File: config.mk
export PLATFORM = ihp-sg13g2
export DESIGN_NAME = vga_scan_out
export DESIGN_NICKNAME = d
export VERILOG_FILES = /design/src/rtl/vga_scan_out.sv
export SDC_FILE = /design/constraint.sdc
export NUM_CORES = 1
export LEC_CHECK = 0
export BUFFER_PORTS_ARGS = -buffer_cell sg13g2_buf_4
export CAP_MARGIN = 20
export CORE_MARGIN = 24
export CORE_UTILIZATION = 52
export CTS_CLUSTER_DIAMETER = 80
export DETAILED_ROUTE_END_ITERATION = 12
export MAX_ROUTING_LAYER = Metal4
export PLACE_DENSITY_LB_ADDON = 0.05
export SETUP_SLACK_MARGIN = 0.5
export SKIP_CTS_REPAIR_TIMING = 1
export SLEW_MARGIN = 5
export SYNTH_ARGS = -nofsm -noshare
export SYNTH_HDL_FRONTEND = slang
export SYNTH_SLANG_ARGS = --single-unit
File: constraint.sdc
create_clock -name clk -period 1.5 [get_ports clk]
set_input_delay 0.3 -clock clk [delete_from_list [all_inputs] [get_ports clk]]
set_output_delay 0.3 -clock clk [all_outputs]
set_load 0.03 [all_outputs]
File: src/rtl/vga_scan_out.sv
// VGA raster scan generator: pixel-rate divider, h/v counters, and a registered
// sync/colour stage that lags the counters by exactly one pixel period.
module vga_scan_out #(
    parameter int CLK_DIV   = 2,
    parameter int H_VISIBLE = 640,
    parameter int H_FP      = 16,
    parameter int H_SYNC    = 96,
    parameter int H_BP      = 48,
    parameter int V_VISIBLE = 480,
    parameter int V_FP      = 10,
    parameter int V_SYNC    = 2,
    parameter int V_BP      = 33,
    parameter int HS_POL    = 0,
    parameter int VS_POL    = 0
) (
    input  logic       clk,
    input  logic       reset_n,
    input  logic [3:0] red_in,
    input  logic [3:0] green_in,
    input  logic [3:0] blue_in,
    output logic [9:0] x,
    output logic [9:0] y,
    output logic       active,
    output logic       frame_start,
    output logic       vga_hs,
    output logic       vga_vs,
    output logic [3:0] vga_r,
    output logic [3:0] vga_g,
    output logic [3:0] vga_b
);

    localparam int H_TOTAL = H_VISIBLE + H_FP + H_SYNC + H_BP;
    localparam int V_TOTAL = V_VISIBLE + V_FP + V_SYNC + V_BP;
    localparam int DIV_W   = (CLK_DIV > 1) ? $clog2(CLK_DIV) : 1;

    localparam logic [DIV_W-1:0] DIV_LAST = DIV_W'(CLK_DIV - 1);
    localparam logic [9:0] H_LAST   = 10'(H_TOTAL - 1);
    localparam logic [9:0] V_LAST   = 10'(V_TOTAL - 1);
    localparam logic [9:0] H_VIS    = 10'(H_VISIBLE);
    localparam logic [9:0] V_VIS    = 10'(V_VISIBLE);
    localparam logic [9:0] HS_FIRST = 10'(H_VISIBLE + H_FP);
    localparam logic [9:0] HS_LAST  = 10'(H_VISIBLE + H_FP + H_SYNC - 1);
    localparam logic [9:0] VS_FIRST = 10'(V_VISIBLE + V_FP);
    localparam logic [9:0] VS_LAST  = 10'(V_VISIBLE + V_FP + V_SYNC - 1);
    localparam logic       HS_ON    = 1'(HS_POL);
    localparam logic       VS_ON    = 1'(VS_POL);

    logic [DIV_W-1:0] div_cnt;
    logic             pix_en;
    logic [9:0]       h_cnt;
    logic [9:0]       v_cnt;
    logic             hs_zone;
    logic             vs_zone;

    assign pix_en = (div_cnt == DIV_LAST);

    always_ff @(posedge clk or negedge reset_n) begin
        if (!reset_n) begin
            div_cnt <= '0;
        end else if (pix_en) begin
            div_cnt <= '0;
        end else begin
            div_cnt <= div_cnt + 1'b1;
        end
    end

    // Stage 0: raster position, advanced once per pixel period
    always_ff @(posedge clk or negedge reset_n) begin
        if (!reset_n) begin
            h_cnt <= '0;
            v_cnt <= '0;
        end else if (pix_en) begin
            if (h_cnt == H_LAST) begin
                h_cnt <= '0;
                v_cnt <= (v_cnt == V_LAST) ? 10'd0 : v_cnt + 10'd1;
            end else begin
                h_cnt <= h_cnt + 10'd1;
            end
        end
    end

    assign x           = h_cnt;
    assign y           = v_cnt;
    assign active      = (h_cnt < H_VIS) && (v_cnt < V_VIS);
    assign frame_start = pix_en && (h_cnt == H_LAST) && (v_cnt == V_LAST);
    assign hs_zone     = (h_cnt >= HS_FIRST) && (h_cnt <= HS_LAST);
    assign vs_zone     = (v_cnt >= VS_FIRST) && (v_cnt <= VS_LAST);

    // Stage 1: DAC/sync registers, one pixel behind the counters
    always_ff @(posedge clk or negedge reset_n) begin
        if (!reset_n) begin
            vga_r  <= '0;
            vga_g  <= '0;
            vga_b  <= '0;
            vga_hs <= ~HS_ON;
            vga_vs <= ~VS_ON;
        end else if (pix_en) begin
            vga_r  <= active ? red_in   : 4'h0;
            vga_g  <= active ? green_in : 4'h0;
            vga_b  <= active ? blue_in  : 4'h0;
            vga_hs <= hs_zone ? HS_ON : ~HS_ON;
            vga_vs <= vs_zone ? VS_ON : ~VS_ON;
        end
    end

endmodule

==> impl_metrics.py <==
metrics = {
    "hold_path": {
        "hp-class": "in2reg",
        "whs_path_depth": 3,
        "min_from": "green_in[2]",
        "min_to": "vga_g[2]",
    },
    "critical_path": {
        "setup.worst_path.end_class": "output port",
        "cp_data_required_time_ns": 1.20,
        "reg2reg_from": "x[0]",
        "worstSetupPathType": "reg2out",
        "startpoint_type": "flip-flop",
        "critPathTopFamily": "simple AND/OR/NAND/NOR gates",
        "regToRegEndpoint": "y[8]",
        "crit_slowest_cell": "and4_2",
        "slowest_delay_ns": 0.22,
        "cp.buffers_inverters": 1,
        "path_cells": "and4_2 -> nand3_1 -> or2_1 -> nor2_2 -> buf_8",
        "critPathArrivalTime_ns": 1.12,
        "timing.reg2reg.setup_slack_ns": 0.22,
        "ff2ff_path_depth": 7,
        "path_max_fanout": 5,
    },
    "sta": {
        "min_period_ns": 1.416,
        "finalCritPeriodShare_pct": 94.39,
        "fin_skew_ns": 0.007177,
        "slew_headroom_pct": 84.43,
        "maxClockFrequency_mhz": 706.3,
        "drv_fanout": 0,
        "setup_viol": 0,
        "worst_pin_slew_ns": 0.3904,
        "hold_viol": 0,
        "grt_setup_unrepaired": "true",
        "slew_violations": 0,
    },
    "power_and_ir_drop": {
        "powerDensity_nw_per_um2": 432.3,
        "p_seq_share_pct": 69.6,
        "p_switching_uw": 273.7,
        "clock_power_share_pct": 26.0,
        "pwr-share-comb_pct": 4.4,
        "p_leak_uw": 0.1128,
        "internal_power_uw": 1539,
        "vdd_ir_drop_max_mv": 2.581,
        "swShare_pct": 15.10,
    },
    "routing": {
        "drt_iter0_drc": 127,
        "ant_nets": 0,
        "dr.pass1.iters": 4,
        "via_per_inst": 5.739,
        "finalWirelength_um": 6299,
        "drc": 0,
        "vias": 1515,
        "wire_per_inst_um": 23.86,
    },
    "floorplan": {
        "io_pins": 50,
        "start_util_pct": 54.74,
        "die_area_um2": 15250,
        "core_area_um2": 5412,
        "rows": 19,
        "taps": 0,
        "die_h_um": 123.5,
        "die_width_um": 123.5,
    },
    "job": {
        "maxCapViolCount": 0,
    },
    "clock_tree": {
        "cts_tree": "done",
        "clk_pin_slew_ns": 0.04,
        "clockBufferDepth": 2,
        "clock_sinks": 35,
        "insertion_delay_ns": 0.22,
        "clock-root-buffer": "buf_4",
        "cts_buffers": 9,
        "h-tree-depth": 3,
    },
    "global_route": {
        "grt_overflow": 0,
        "groute.usage.overall_pct": 7.358,
        "grt_first_pass_wirelength_um": 9057,
        "grt_max_degree": 9,
        "antenna_found_initial": 0,
        "grt_pass1_vias": 1411,
    },
    "placement": {
        "io_buffers": 49,
        "place_area_um2": 3705,
        "dpl.hpwl_um": 4651,
        "place_congestion": 0.6789,
        "dpl.cell_count": 221,
    },
    "synth": {
        "syn_avg_cell_area_um2": 17.74,
        "synth.cell_area_um2": 2963,
        "synth_top_area_share_pct": 57.87,
        "synth.net_count": 181,
        "synth_area_leaders": "dfrbpq_1 (58%), nand3_1 (6.7%), o21ai_1 (5.8%), xnor2_1 (4.4%), inv_1 (3.9%)",
        "postSynthCellCount": 167,
        "yosys.area.top_type": "dfrbpq_1",
        "synth.distinct_cells": 25,
        "synth_flop_cell": "dfrbpq_1",
        "yosysSeqAreaShare_pct": 57.87,
        "synth-seq-cells": 35,
        "yosys_warnings": 1,
    },
    "layout": {
        "n_antenna_cell": 0,
        "instances_no_fill": 264,
        "drive_gt1_share_pct": 33.71,
        "final_common_cell": "buf_4",
        "areaGrowthSynthToFinish_pct": 41.52,
        "design_area_um2": 4193,
        "nNetsFinal": 273,
        "final_cell_mix": "buf_4 (57), buf_1 (34), inv_1 (26), nand3_1 (22), dfrbpq_1 (22)",
        "fin_util_pct": 77.47,
    },
    "status": {
        "status": "completed",
    },
}
power groups by stage:
stage / clock network [µW] / registers (µW) / logic [µW]
2_1_floorplan: 0 / 1290 / 10.1
3_3_place_gp: 0 / 1270 / 79.2
3_5_place_dp: 0 / 1270 / 79.8
4_1_cts: 474 / 1260 / 80.1
5_1_grt: 523 / 1260 / 85.2
6_report: 471 / 1260 / 79.4
synthesized netlist by cell type, drive strengths merged (4+ instances only):
library cell and number:
nor2 8, nand3 22, nor3 4, nand4 4, buf 6, nand2 11, nor4 5, o21ai 19
inv 21, dfrbpq 35, xnor2 9, xor2 5
through the flow:
step,setup TNS (ns),setup WS (ns),hold WS [ns],total power (µW)
detailed placement,0,0.1339,0.2830,1354
global placement,0,0.1919,0.2807,1352
floorplan,0,0.2744,0.2912,1299
CTS,-0.03850,-0.03850,0.2367,1814
finish,0,0.08411,0.2436,1812
global route,-0.002810,-0.002810,0.2320,1870
final cells by class:
type	count	area, µm²
Sequential cell	35	1738
Fill cell	208	1219
Multi-Input combinational cell	105	1118
Timing Repair Buffer	87	1051
Clock buffer	11	145.2
Inverter	21	114.3
Clock inverter	5	27.22
state kept, by name (all words and copies together), names as in the netlist:
| register | cells |
|---|---|
| vga_r | 4 |
| vga_vs | 1 |
| y | 10 |
| vga_b | 4 |
| div_cnt | 1 |
| x | 10 |
| vga_hs | 1 |
| vga_g | 4 |
metal layers:
layer | up-vias | global-route usage (%) | wire length [µm]
Metal5 | - | - | 0
Metal4 | 0 | 0.08982 | 188
Metal3 | 33 | 8.586 | 2836
Metal2 | 700 | 13.02 | 3275
Metal1 | 782 | - | -
worst reg2reg max path, stage by stage, from the launching register on:
cell and delay [ns]:
dfrbpq_2 0.20, and4_2 0.22, nand3_1 0.14, or2_1 0.17, buf_1 0.09, buf_8 0.09, nor4_2 0.13, xor2_1 0.13
worst max-delay path by stage:
stage	from	to	cells after the start
after floorplan	div_cnt	frame_start	6
after global placement	div_cnt	y[8]	6
after detailed placement	div_cnt	y[7]	6
after CTS	div_cnt	frame_start	5
after global routing	x[0]	frame_start	5
final	x[0]	frame_start	5
cell families after synthesis:
family,after synthesis,share of synthesized area [%]
AND/OR/NAND/NOR,65,20.76
buffers and inverters,27,6.124
flip-flops,35,57.87
XOR/XNOR,14,6.859
AO/OA/AOI/OAI,26,8.388
Power figures use the tool's default switching activity.
